<file path="src/rtl/bus_slave_router_if.sv">
// Core-side request/response bus of the slave router.
interface bus_slave_router_if;
    logic        m_req;
    logic        m_we;
    logic [31:0] m_addr;
    logic [31:0] m_wdata;
    logic [3:0]  m_wstrb;
    logic        m_ready;
    logic [31:0] m_rdata;
    logic        m_err;

    // Core side: issues requests, receives completions.
    modport master (
        output m_req, m_we, m_addr, m_wdata, m_wstrb,
        input  m_ready, m_rdata, m_err
    );

    // Router side: accepts requests, returns completions.
    modport slave (
        input  m_req, m_we, m_addr, m_wdata, m_wstrb,
        output m_ready, m_rdata, m_err
    );
endinterface

</file>
<file path="src/rtl/bus_slave_router.sv">
// Single-master to three-slave router: memory (0x0), GPIO (0x4), I2C (0x5).
// Unmapped addresses and hung slaves complete with an error response.
module bus_slave_router #(
    parameter int unsigned TIMEOUT_CYCLES = 255,
    parameter logic [31:0] ERR_RDATA      = 32'h0000_0000
) (
    input  logic                      clk,
    input  logic                      rst_n,
    bus_slave_router_if.slave         m_bus,
    output logic                      busy,
    output logic [31:0]               s_addr,
    output logic [31:0]               s_wdata,
    output logic                      s_we,
    output logic [3:0]                s_wstrb,
    output logic                      s0_req,
    output logic                      s1_req,
    output logic                      s2_req,
    input  logic                      s0_ready,
    input  logic                      s1_ready,
    input  logic                      s2_ready,
    input  logic [31:0]               s0_rdata,
    input  logic [31:0]               s1_rdata,
    input  logic [31:0]               s2_rdata
);

    localparam int unsigned CW = (TIMEOUT_CYCLES > 1) ? $clog2(TIMEOUT_CYCLES) : 1;
    localparam logic [CW-1:0] CNT_LAST = CW'(TIMEOUT_CYCLES - 1);

    typedef enum logic [1:0] {
        IDLE,
        ACCESS,
        RESP
    } state_t;

    state_t        state;
    state_t        state_nxt;
    logic [2:0]    sel_q;
    logic [2:0]    sel_dec;
    logic [CW-1:0] cnt_q;
    logic [31:0]   rdata_q;
    logic          err_q;
    logic          sel_ready;
    logic [31:0]   sel_rdata;
    logic          timeout;

    // Address map decode and selected-slave response mux.
    always_comb begin
        sel_dec = '0;
        case (m_bus.m_addr[31:28])
            4'h0:    sel_dec = 3'b001;
            4'h4:    sel_dec = 3'b010;
            4'h5:    sel_dec = 3'b100;
            default: sel_dec = '0;
        endcase
        sel_ready = |(sel_q & {s2_ready, s1_ready, s0_ready});
        sel_rdata = ({32{sel_q[0]}} & s0_rdata)
                  | ({32{sel_q[1]}} & s1_rdata)
                  | ({32{sel_q[2]}} & s2_rdata);
        timeout   = (cnt_q == CNT_LAST);
    end

    // State register.
    always_ff @(posedge clk) begin
        if (!rst_n) begin
            state <= IDLE;
        end else begin
            state <= state_nxt;
        end
    end

    // Next-state logic; a ready in the last timeout cycle still wins.
    always_comb begin
        state_nxt = state;
        case (state)
            IDLE: begin
                if (m_bus.m_req) begin
                    state_nxt = (sel_dec != '0) ? ACCESS : RESP;
                end
            end
            ACCESS: begin
                if (sel_ready || timeout) begin
                    state_nxt = RESP;
                end
            end
            RESP:    state_nxt = IDLE;
            default: state_nxt = IDLE;
        endcase
    end

    // Request capture, timeout counter and completion data registers.
    always_ff @(posedge clk) begin
        if (!rst_n) begin
            s_addr  <= '0;
            s_wdata <= '0;
            s_we    <= 1'b0;
            s_wstrb <= '0;
            sel_q   <= '0;
            cnt_q   <= '0;
            rdata_q <= '0;
            err_q   <= 1'b0;
        end else begin
            case (state)
                IDLE: begin
                    if (m_bus.m_req) begin
                        s_addr  <= m_bus.m_addr;
                        s_wdata <= m_bus.m_wdata;
                        s_we    <= m_bus.m_we;
                        s_wstrb <= m_bus.m_wstrb;
                        sel_q   <= sel_dec;
                        cnt_q   <= '0;
                        rdata_q <= ERR_RDATA;
                        err_q   <= (sel_dec == '0);
                    end
                end
                ACCESS: begin
                    if (sel_ready) begin
                        rdata_q <= s_we ? '0 : sel_rdata;
                        err_q   <= 1'b0;
                    end else if (timeout) begin
                        rdata_q <= ERR_RDATA;
                        err_q   <= 1'b1;
                    end else begin
                        cnt_q   <= cnt_q + CW'(1);
                    end
                end
                default: begin
                end
            endcase
        end
    end

    // Outputs decoded from state; completion fields are zero outside RESP.
    always_comb begin
        m_bus.m_ready = (state == RESP);
        m_bus.m_rdata = (state == RESP) ? rdata_q : '0;
        m_bus.m_err   = (state == RESP) ? err_q : 1'b0;
        busy          = (state != IDLE);
        s0_req        = (state == ACCESS) && sel_q[0];
        s1_req        = (state == ACCESS) && sel_q[1];
        s2_req        = (state == ACCESS) && sel_q[2];
    end

endmodule

</file>
<file path="src/flat_wrapper.sv">
// flat-port wrapper written by rule: the top's interface ports become plain ports
module bus_slave_router_flat 
#(
    parameter int unsigned TIMEOUT_CYCLES = 255,
    parameter logic [31:0] ERR_RDATA      = 32'h0000_0000
)
  (clk, rst_n, busy, s_addr, s_wdata, s_we, s_wstrb, s0_req, s1_req, s2_req, s0_ready, s1_ready, s2_ready, s0_rdata, s1_rdata, s2_rdata, m_bus_m_req, m_bus_m_we, m_bus_m_addr, m_bus_m_wdata, m_bus_m_wstrb, m_bus_m_ready, m_bus_m_rdata, m_bus_m_err);
  bus_slave_router_if m_bus_i ();
  input  logic clk;
  input  logic rst_n;
  output logic busy;
  output logic [31:0] s_addr;
  output logic [31:0] s_wdata;
  output logic s_we;
  output logic [3:0] s_wstrb;
  output logic s0_req;
  output logic s1_req;
  output logic s2_req;
  input  logic s0_ready;
  input  logic s1_ready;
  input  logic s2_ready;
  input  logic [31:0] s0_rdata;
  input  logic [31:0] s1_rdata;
  input  logic [31:0] s2_rdata;
  input wire logic [$bits(m_bus_i.m_req)-1:0] m_bus_m_req;
  input wire logic [$bits(m_bus_i.m_we)-1:0] m_bus_m_we;
  input wire logic [$bits(m_bus_i.m_addr)-1:0] m_bus_m_addr;
  input wire logic [$bits(m_bus_i.m_wdata)-1:0] m_bus_m_wdata;
  input wire logic [$bits(m_bus_i.m_wstrb)-1:0] m_bus_m_wstrb;
  output wire logic [$bits(m_bus_i.m_ready)-1:0] m_bus_m_ready;
  output wire logic [$bits(m_bus_i.m_rdata)-1:0] m_bus_m_rdata;
  output wire logic [$bits(m_bus_i.m_err)-1:0] m_bus_m_err;
  assign m_bus_i.m_req = m_bus_m_req;
  assign m_bus_i.m_we = m_bus_m_we;
  assign m_bus_i.m_addr = m_bus_m_addr;
  assign m_bus_i.m_wdata = m_bus_m_wdata;
  assign m_bus_i.m_wstrb = m_bus_m_wstrb;
  assign m_bus_m_ready = m_bus_i.m_ready;
  assign m_bus_m_rdata = m_bus_i.m_rdata;
  assign m_bus_m_err = m_bus_i.m_err;
  bus_slave_router #(.TIMEOUT_CYCLES(TIMEOUT_CYCLES), .ERR_RDATA(ERR_RDATA)) u_core (.clk(clk), .rst_n(rst_n), .m_bus(m_bus_i), .busy(busy), .s_addr(s_addr), .s_wdata(s_wdata), .s_we(s_we), .s_wstrb(s_wstrb), .s0_req(s0_req), .s1_req(s1_req), .s2_req(s2_req), .s0_ready(s0_ready), .s1_ready(s1_ready), .s2_ready(s2_ready), .s0_rdata(s0_rdata), .s1_rdata(s1_rdata), .s2_rdata(s2_rdata));
endmodule
</file>
<file path="config.mk">
export PLATFORM = ihp-sg13g2
export DESIGN_NAME = bus_slave_router_flat
export DESIGN_NICKNAME = d
export VERILOG_FILES = /design/src/rtl/bus_slave_router_if.sv /design/src/rtl/bus_slave_router.sv /design/src/flat_wrapper.sv
export SDC_FILE = /design/constraint.sdc
export NUM_CORES = 1
export LEC_CHECK = 0
export ABC_AREA = 1
export BUFFER_PORTS_ARGS = -buffer_cell sg13g2_buf_2
export CORE_ASPECT_RATIO = 0.6
export CORE_MARGIN = 20
export CORE_UTILIZATION = 49
export DETAILED_ROUTE_END_ITERATION = 6
export MAX_ROUTING_LAYER = Metal4
export PLACE_DENSITY = 0.82
export SLEW_MARGIN = 20
export SYNTH_ARGS = -nofsm -noshare
export SYNTH_HDL_FRONTEND = slang
export SYNTH_SLANG_ARGS = --single-unit
</file>
<file path="constraint.sdc">
create_clock -name clk -period 1.3 [get_ports clk]
set_input_delay 0.065 -clock clk [delete_from_list [all_inputs] [get_ports clk]]
set_output_delay 0.065 -clock clk [all_outputs]
set_load 0.05 [all_outputs]
</file>
# Word level (Yosys, flattened, before mapping)
# Index checks and enable logic that the tools add are counted.
# Widths: inputs -> output; s select.
[totals]
inputBits = 171
reg_bits = 115
[op_classes]
n_eq_ne = 10
n_addsub = 1
n_mux = 20
n_reduce_logical = 15
bitwise_logic = 6
[op_table]
columns = ["cell", "n"]
rows = [
  ["$mux 32", 5],
  ["$and 32x32->32", 3],
  ["$or 32x32->32", 2],
  ["$pmux 32 s2", 1],
  ["$mux 8", 3],
  ["$pmux 8 s2", 1],
  ["$pmux 3 s3", 1],
  ["$add 8x1->8 const B", 1],
  ["$eq 4x3->1 const B", 2],
  ["$eq 8x8->1 const B", 1],
  ["$mux 2", 3],
  ["$ne 2x2->1 const B", 3],
  ["$logic_not 4->1", 1],
  ["$mux 1", 4],
  ["$pmux 2 s2", 1],
  ["$reduce_and 2->1", 2],
  ["$reduce_and 4->1", 1],
  ["$reduce_bool 2->1", 2],
  ["$and 3x3->3", 1],
  ["$logic_and 1x1->1", 3],
  ["$logic_not 3->1", 1],
  ["$ne 3x1->1 const B", 1],
  ["$reduce_and 3->1", 1],
  ["$reduce_bool 3->1", 1],
  ["7 further kinds", 7],
]

# Depth between registers and ports, before layout
# Gate-level depths: netlist of run 1.
[depth]
word_depth = 6
ltp_mapped = 11

# Worst setup path before layout of run 1
# No wires, ideal clock.
[synth_timing]
kind = "reg-to-output"
from = "reg u_core.state[1]"
to = "out m_bus_m_rdata[10]"
path_slack_ns = -0.023
required_ns = 1.235
stages_incl_launch_ff = 6
arrival_time_ns = 1.258
path_cell_list = "dfrbpq_1 -> inv_1 -> nor2_1 -> inv_1 -> buf_1 -> nor2_1"
[synth_via]
elab_chain_len = 2
[synth_rtl]
columns = ["item", "line_no", "text"]
rows = [
  ["start, declared", "bus_slave_router.sv:35", "state_t state;"],
  ["start signal, assigned", "bus_slave_router.sv:67", "state <= state_nxt;"],
  ["$eq 2x2->1", "n/a", ""],
  ["net m_bus_m_ready", "flat_wrapper.sv:30", "output wire logic [$bits(m_bus_i.m_ready)-1:0] m_bus_m_ready;"],
  ["$mux 32", "bus_slave_router.sv:135", "m_bus.m_rdata = (state == RESP) ? rdata_q : '0;"],
  ["end, declared", "flat_wrapper.sv:31", "output wire logic [$bits(m_bus_i.m_rdata)-1:0] m_bus_m_rdata;"],
]
# The timed path passes the listed nets, and every way through them passes these cells.

# Final worst setup path of run 1
[layout_timing]
from = "reg u_core.state[0]"
to = "reg u_core.rdata_q[1]"
[layout_via]
elab_chain_len = 3
elab_cells_between_ends = 7
classes_between = "eq/ne: 3; mux: 1; reduce/logical: 3"
[layout_rtl]
columns = ["item", "line_no", "text"]
rows = [
  ["$eq 2x1->1 / $logic_not 2->1 (equally long branches)", "bus_slave_router.sv:102", "case (state)"],
  ["$ne 3x1->1 (no source line) (tied with other cells)", "n/a", ""],
  ["$reduce_and 3->1 (no source line)", "n/a", ""],
  ["end signal, assigned", "bus_slave_router.sv:117", "rdata_q <= s_we ? '0 : sel_rdata;"],
  ["end, declared", "bus_slave_router.sv:40", "logic [31:0] rdata_q;"],
]
# Parallel ways exist; a longest one is shown, timed or not.
# A chain may end at the register's enable or synchronous reset.

==> results of run 1 <==
[critical path: stages (launching register included)]
cell      delay (ns)
dfrbpq_1        0.22
inv_4           0.04
nor2_2          0.12
nand2_2         0.10
nor2_2          0.11
buf_2           0.16
buf_2           0.14
nand3_1         0.14
o21ai_1         0.09
[layer usage]
metal	vias to the layer above	global-route usage
Metal1	3471	-
Metal5	-	-
Metal3	501	0.1954
Metal4	0	0.008417
Metal2	3408	0.3481
[power breakdown]
part / switching, mW / internal (mW) / total [mW]
registers: 0.0882 / 5.05 / 5.14
clock network: 1.54 / 3.67 / 5.21
logic: 0.909 / 0.561 / 1.47
total: 2.54 / 9.28 / 11.8
[logic make-up after synthesis]
kind of cell | Yosys count
other | 1
AOI/OAI and AO/OA | 189
buffers and inverters | 168
and+or+nand+nor | 259
DFF | 115
[per-stage QoR]
step | total power, mW | utilization | setup TNS (ns) | std cells | setup slack, ns
finish | 11.82 | 0.8574 | 0 | 1315 | 0.05529
floorplan | 5.853 | - | -0.6881 | 846 | -0.02294
CTS | 11.66 | 0.8456 | 0 | 1309 | 0.001113
global placement | 6.319 | 0.6795 | 0 | 1155 | 0.1303
detailed placement | 6.342 | 0.6795 | 0 | 1155 | 0.07338
global route | 12.11 | 0.8574 | -0.003748 | 1315 | -0.003716
[sequential cells by signal (all words and copies together) (netlist names)]
signal / count
u_core.s_we: 1
u_core.s_wdata: 32
u_core.rdata_q: 32
u_core.sel_q: 3
u_core.state: 2
u_core.s_addr: 32
u_core.s_wstrb: 4
u_core.err_q: 1
u_core.cnt_q: 8
[cell usage in the layout (no fill, tap or decap)]
cell           instances
a21o_1                 1
a21oi_1               79
a22oi_1                1
and2_1                 1
buf_1                 63
buf_16                16
buf_2                262
buf_4                  5
buf_8                 68
dfrbpq_1             114
dfrbpq_2               1
dlygate4sd3_1         92
inv_1                128
inv_4                  3
nand2_1              119
nand2_2                4
nand3_1               68
nand4_1                2
nor2_1                24
nor2_2                33
nor2b_1                5
nor3_1                 3
o21ai_1              108
tiehi                115
[what timing repair did]
action | in CTS | in global routing
hold buffers | 92 | 0
endpoints found under the setup margin | 27 | 50
setup buffers | 0 | 6
endpoints found under the hold margin | 88 | 0
resized for setup | 66 | 36
pin swaps | 0 | 1
[path summary, 6_finish.rpt]
path	end	slack, ns	cells past startpoint
setup / recovery	u_core.rdata_q[1]$_SDFFE_PN0P_	0.06	8
hold / removal	u_core.rdata_q[9]$_SDFFE_PN0P_	0.008	5
setup reg to reg	u_core.rdata_q[1]$_SDFFE_PN0P_	0.06	8
hold reg to reg	u_core.cnt_q[5]$_SDFFE_PN0P_	0.30	2
[layout make-up]
| type | count | area, um^2 | share of cell area |
|---|---|---|---|
| timing repair buffer | 457 | 5235 | 0.2938 |
| clock inverter | 13 | 70.76 | 0.003971 |
| inverter | 118 | 658.6 | 0.03696 |
| multi-input combinational | 448 | 3881 | 0.2178 |
| tie | 115 | 834.6 | 0.04684 |
| clock buffer | 49 | 1504 | 0.08441 |
| sequential | 115 | 5636 | 0.3163 |
==> impl_summary.txt, run 1 <==
----------------------------------------------------
[Outcome]
  Outcome ... complete, but fails checks
  Violations in the final reports ... max-fanout violations

[STA]
  Number of max-fanout violations in the final report ... 1
  Minimum hold slack ... 0.007645 ns
  Number of max-slew violations in the final report ... 0
  Highest achievable clock rate ... 803.4 MHz
  Tcrit/Tclk final ... 0.9575
  Final critical-path required period ... 1.245 ns
  Slew at the pin with the worst max-slew slack ... 0.2303 ns
  Tightest slew margin relative to the limit ... 0.9081
  Clock Skew ... 0.01198 ns
  Hold Violations, Final ... 0
  Final-report setup violation count ... 0

[Routing]
  Total iterations of the first detailed-routing run ... 5
  Number of routed nets with antenna violations ... 0
  First DRT Iteration DRCs ... 608
  Sum of routed wire segments on Metal2 ... 19740 um
  DRC Markers ... 0
  Via count ... 7380
  Highest signal layer in the routed design ... Metal4
  Average vias per placed instance ... 5.612
  Per-cell routed wire length ... 29.09 um
  Detail Route Metal3 WL ... 15130 um
  Metal4 wirelength from detailed routing ... 3388 um
  Aggregate routed wire length ... 38250 um

[Min path]
  Worst Hold Launch ... s0_rdata[9]
  Path class of the lowest-slack min-delay path ... in2reg

[CTS]
  Clk slew on worst S/H paths ... 0.03 ns
  Clock tree from TritonCTS ... built
  Number of clock sinks seen by CTS ... 115
  TritonCTS buffer count ... 49
  CTS max path bufs ... 3
  H-tree level count ... 5
  Cell at the root of the clock tree ... buf_8
  Clk Latency, worst-skew pair ... 0.37 ns

[Layout]
  Final net count ... 1475
  Ratio of cells with drive above 1 in the final layout ... 0.2981
  Final design instance area without fill ... 17820 um^2
  Antenna diode instance count ... 0
  Area overhead of the layout relative to synthesis ... 68.14%
  Fill cell count ... 668

[Synthesis]
  Main combinational cell family by area after synthesis ... simple AND/OR/NAND/NOR gates
  Number of warning messages in the yosys log ... 1
  Share of the synthesized area in the top cell type ... 0.5316
  Dominant cells by area after synthesis ... dfrbpq_1 53%, o21ai_1 9.2%, nand2_1 8.2%
  Biggest area consumer among synthesized cells ... dfrbpq_1
  Synthesized-area fraction occupied by ao, oa, aoi and oai cells ... 0.1623
  Share of synthesized area spent on multiplexers ... 0
  Area share of and/or/nand/nor cells after synthesis ... 0.1933
  Cell Area, Synth ... 10600 um^2
  Xor and xnor fraction of the mapped netlist area ... 0
  Number of library cell types mapped by synthesis ... 22
  Mean cell area of the mapped netlist ... 14.48 um^2
  Commonest register cell after synthesis ... dfrbpq_1
  Cell count after synthesis ... 732
  Most numerous cell types in the synthesized netlist ... 120 x nand2_1, 115 x dfrbpq_1, 115 x inv_1
  Share of synthesized area occupied by flip-flops and latches ... 0.5316
  Most frequent cell after synthesis ... nand2_1
  Flip-flop and latch count after synthesis ... 115

[Floorplan]
  Overall die width ... 229.9 um
  Rows ... 29
  Core footprint ... 20780 um^2
  Initial cell density of the core ... 0.5099
  I/O pin count ... 278
  Overall die area ... 35380 um^2
  Tap Cells ... 0
  Vert. Die Dim ... 153.9 um

[Worst setup path]
  Signal arrival time at the worst endpoint ... 1.47 ns
  Crit path launch ... u_core.state[0]$_SDFFE_PN0P_
  Maximum fanout encountered on the critical timing path ... 7
  Critical path launch point type ... flip-flop
  Setup CP Type ... reg2reg
  Kind of end point of the critical path ... flip-flop
  Reg2Reg Launch Point ... u_core.state[0]$_SDFFE_PN0P_
  Worst Path Required ... 1.52 ns

[Global routing]
  Pin count of the biggest net entering global routing ... 17
  Global routing usage summed across all routing layers ... 0.1849
  Via count of the first global-routing pass ... 7244
  Number of antenna violations at the first check in global routing ... 0
  Gr ovfl total ... 0
  Wire length of the first global-routing pass ... 53830 um

[Power and ir drop]
  Leakage ... 380.9 nW
  Max IR drop VDD ... 13.17 mV
  Power per Cell Area ... 663.3 nW/um^2

[Placed design]
  Count of buffers inserted at the top-level ports ... 277
  Detailed placer's ending HPWL ... 23220 um
  Placed instance area ... 14120 um^2
  Placer congestion estimate ... 0.7413

[Flow run]
  Max-capacitance violation count ... 0

----------------------------------------------------
No activity file was read; power rests on OpenSTA's default activity.
==> run 2: changes to the inputs <==
==> constraint.sdc (replaced) <==
create_clock -name clk -period 1.3 [get_ports clk]
set_input_delay 0.13 -clock clk [delete_from_list [all_inputs] [get_ports clk]]
set_output_delay 0.13 -clock clk [all_outputs]
set_load 0.05 [all_outputs]
==> run 2 against run 1 <==
Compared with the run above: the flow still finishes with violations (max-fanout violations); sequential cell count unchanged; final area down 2.0%; sequential power about the same; non-clock buffer count down 21; worst setup slack better by 0.011 ns; clock-buffer cell count unchanged; first-iteration DRC count down 8.9%; maximum frequency up 0.93%; hold slack better by 0.011 ns; via count down 3.8%; critical path depth down 1; largest power group unchanged.
==> impl_summary.txt, run 2 (synthesis results as in run 1) <==
----------------------------------------------------
[Power and ir drop]
  Power Internal ... 9.255 mW (-0.30%)
  Power per Cell Area ... 672.6 nW/um^2 (+1.4%)
  Max IR drop VDD ... 16.28 mV (+24%)
  Clock power share ... 0.441 (about the same)
  Leakage ... 393.6 nW (+3.3%)
  Sequential share of power ... 0.437 (+0.002)
  Total power consumption of the routed design ... 11.75 mW (-0.59%)
  Switching Fraction ... 0.2123 (-0.002305)
  Combinational power share ... 0.122 (-0.002)
  Sw Pwr ... 2.494 mW (-1.7%)

[Worst setup path]
  Worst Path Required ... 1.17 ns (-0.35 ns)
  Delay of the slowest cell on the worst path ... 0.20 ns (-0.02 ns)
  Setup CP Type ... reg2out
  Reg2Reg Launch Point ... u_core.sel_q[0]$_SDFFE_PN0P_
  Worst-case reg-to-reg path depth ... 9 (+1)
  Kind of end point of the critical path ... output port
  Maximum fanout encountered on the critical timing path ... 8 (+1)
  Worst reg2reg setup slack ... 0.08 ns (+0.02 ns)
  Cell seen most often among critical-path stages ... buf_8
  Worst-path cell with the longest stage delay ... dfrbpq_2
  Critical path launch point type ... flip-flop
  Signal arrival time at the worst endpoint ... 1.10 ns (-0.37 ns)
  End of the worst register-to-register path ... u_core.rdata_q[24]$_SDFFE_PN0P_
  Chain of cells forming the critical path ... inv_1, nor2_2, inv_2, buf_8, buf_8, nor2_2, buf_8

[Outcome]
  Outcome ... complete, but fails checks
  Violations in the final reports ... max-fanout violations

[Floorplan]
  Overall die width ... 229.9 um (unchanged)
  Tap Cells ... 0 (unchanged)
  Rows ... 29 (unchanged)
  Core footprint ... 20780 um^2 (unchanged)
  Vert. Die Dim ... 153.9 um (unchanged)
  I/O pin count ... 278 (unchanged)
  Overall die area ... 35380 um^2 (unchanged)
  Initial cell density of the core ... 0.5099 (unchanged)

[Placed design]
  Count of buffers inserted at the top-level ports ... 277 (unchanged)
  Placer congestion estimate ... 0.7442 (+0.39%)
  Inst Count DP ... 1162 (+0.61%)
  Worst setup timing slack at the placement stage ... 0.07079 ns (-0.002590 ns)
  Detailed placer's ending HPWL ... 23270 um (+0.21%)

[Layout]
  Most frequent cells in the layout ... 268 x buf_2, 127 x inv_1, 119 x nand2_1, 115 x tiehi, 113 x dfrbpq_1
  Finished Core Util ... 0.8405 (-0.01685)
  Antenna diode instance count ... 0 (unchanged)
  Leading cell type in the layout, fill and taps excluded ... buf_2
  Final net count ... 1454 (-1.4%)
  Largest regs ... u_core.rdata_q: 32 flops, u_core.s_addr: 32 flops, u_core.s_wdata: 32 flops
  Ratio of cells with drive above 1 in the final layout ... 0.3107 (+0.01257)
  Number of non-filler instances in the completed layout ... 1294 (-1.6%)
  Area overhead of the layout relative to synthesis ... 64.83%

[Global routing]
  Number of antenna violations at the first check in global routing ... 0 (unchanged)
  Pin count of the biggest net entering global routing ... 17 (unchanged)
  Global routing usage summed across all routing layers ... 0.1772 (-0.007664)
  Gr ovfl total ... 0 (unchanged)
  Wire length of the first global-routing pass ... 51670 um (-4.0%)
  Via count of the first global-routing pass ... 7096 (-2.0%)

[STA]
  Tcrit/Tclk final ... 0.9487 (-0.008812)
  Final critical-path required period ... 1.233 ns (-0.01146 ns)
  Hold Violations, Final ... 0 (unchanged)
  Fin worst setup slack ... 0.06674 ns (+0.01146 ns)
  Number of max-slew violations in the final report ... 0 (unchanged)
  Number of max-fanout violations in the final report ... 1 (unchanged)
  Tightest slew margin relative to the limit ... 0.9151 (+0.006968)
  Slew at the pin with the worst max-slew slack ... 0.2129 ns (-0.01747 ns)
  Final-report setup violation count ... 0 (unchanged)
  Highest achievable clock rate ... 810.9 MHz (+0.93%)
  Clock Skew ... 0.01164 ns (-0.0003364 ns)

[CTS]
  Clk Latency, worst-skew pair ... 0.37 ns (about the same)
  Clk slew on worst S/H paths ... 0.02 ns (about the same)
  Cell at the root of the clock tree ... buf_8
  TritonCTS buffer count ... 49 (unchanged)
  H-tree level count ... 5 (unchanged)
  CTS max path bufs ... 3 (unchanged)
  Number of clock sinks seen by CTS ... 115 (unchanged)
  Clock tree from TritonCTS ... built

[Routing]
  Via count ... 7100 (-3.8%)
  Total iterations of the first detailed-routing run ... 5 (unchanged)
  DRC Markers ... 0 (unchanged)
  First DRT Iteration DRCs ... 554 (-8.9%)
  Average vias per placed instance ... 5.487 (-2.2%)
  Per-cell routed wire length ... 27.95 um (-3.9%)
  Number of routed nets with antenna violations ... 0 (unchanged)
  Aggregate routed wire length ... 36170 um (-5.4%)

[Flow run]
  Max-capacitance violation count ... 0 (unchanged)

[Min path]
  Path class of the lowest-slack min-delay path ... in2reg
  Hold path depth ... 3 (-2)
  Worst Hold Launch ... m_bus_m_addr[30]
  Hold EP ... u_core.s_addr[30]$_SDFFE_PN0P_

----------------------------------------------------
## run 2: area by class of cell
| type | count | area, um^2 |
|---|---|---|
| flip-flops and latches | 115 | 5637 |
| repair buffers | 436 | 4881 |
| multi-input cells | 448 | 3881 |
| fillers | 706 | 3315 |
| clock buffers | 49 | 1504 |
| tie cells | 115 | 834.6 |
| inverters | 118 | 660.4 |
| clock inverters | 13 | 70.76 |
## run 2: per-stage QoR
step	hold WS, ns	instance area (um^2)	TNS [ns]
6_report	0.01870	17470	0
5_1_grt	0.02134	17470	-0.006363
4_1_cts	0.003031	17200	0
3_5_place_dp	0.2919	14170	0
3_3_place_gp	0.2837	14150	0
2_1_floorplan	0.2295	11430	-2.638
## run 2: metal layers
metal | GRT usage | vias to the layer above | routed length, um
Metal1 | - | 3430 | -
Metal2 | 0.3224 | 3250 | 18520
Metal3 | 0.1883 | 420 | 14580
Metal4 | 0.01795 | 0 | 3075
Metal5 | - | - | 0
## run 2: worst max-delay path by stage
stage,startpoint,to,slack (ns)
4_1_cts,u_core.state[1]$_SDFFE_PN0P_,m_bus_m_rdata[13],0.003
2_1_floorplan,u_core.state[1]$_SDFFE_PN0P_,m_bus_m_rdata[10],-0.09
3_3_place_gp,u_core.state[0]$_SDFFE_PN0P_,u_core.rdata_q[23]$_SDFFE_PN0P_,0.15
6_report,u_core.state[1]$_SDFFE_PN0P_,m_bus_m_rdata[26],0.07
5_1_grt,u_core.sel_q[1]$_SDFFE_PN0P_,u_core.rdata_q[3]$_SDFFE_PN0P_,-0.006
3_5_place_dp,u_core.state[0]$_SDFFE_PN0P_,u_core.rdata_q[24]$_SDFFE_PN0P_,0.07
## run 2: critical path, delay by kind of cell (launching register included)
family | cells | cell delay (ns)
buf+inv | 5 | 0.38
flops | 1 | 0.20
simple gates | 2 | 0.16
## run 2: repair_timing
action                                  4_1_cts  5_1_grt
pin swaps                                     0        3
hold endpoints to repair                     69        0
endpoints found under the setup margin       30       73
resized for setup                            62       47
setup buffers                                 0        2
hold buffers                                 68        0
## run 2: power groups by stage
stage          clock network, mW  registers (mW)  logic, mW
2_1_floorplan                  0            5.46      0.394
3_3_place_gp                   0            5.15       1.17
3_5_place_dp                   0            5.16       1.19
4_1_cts                     5.14            5.13       1.34
5_1_grt                     5.37            5.15       1.52
6_report                    5.18            5.14       1.43
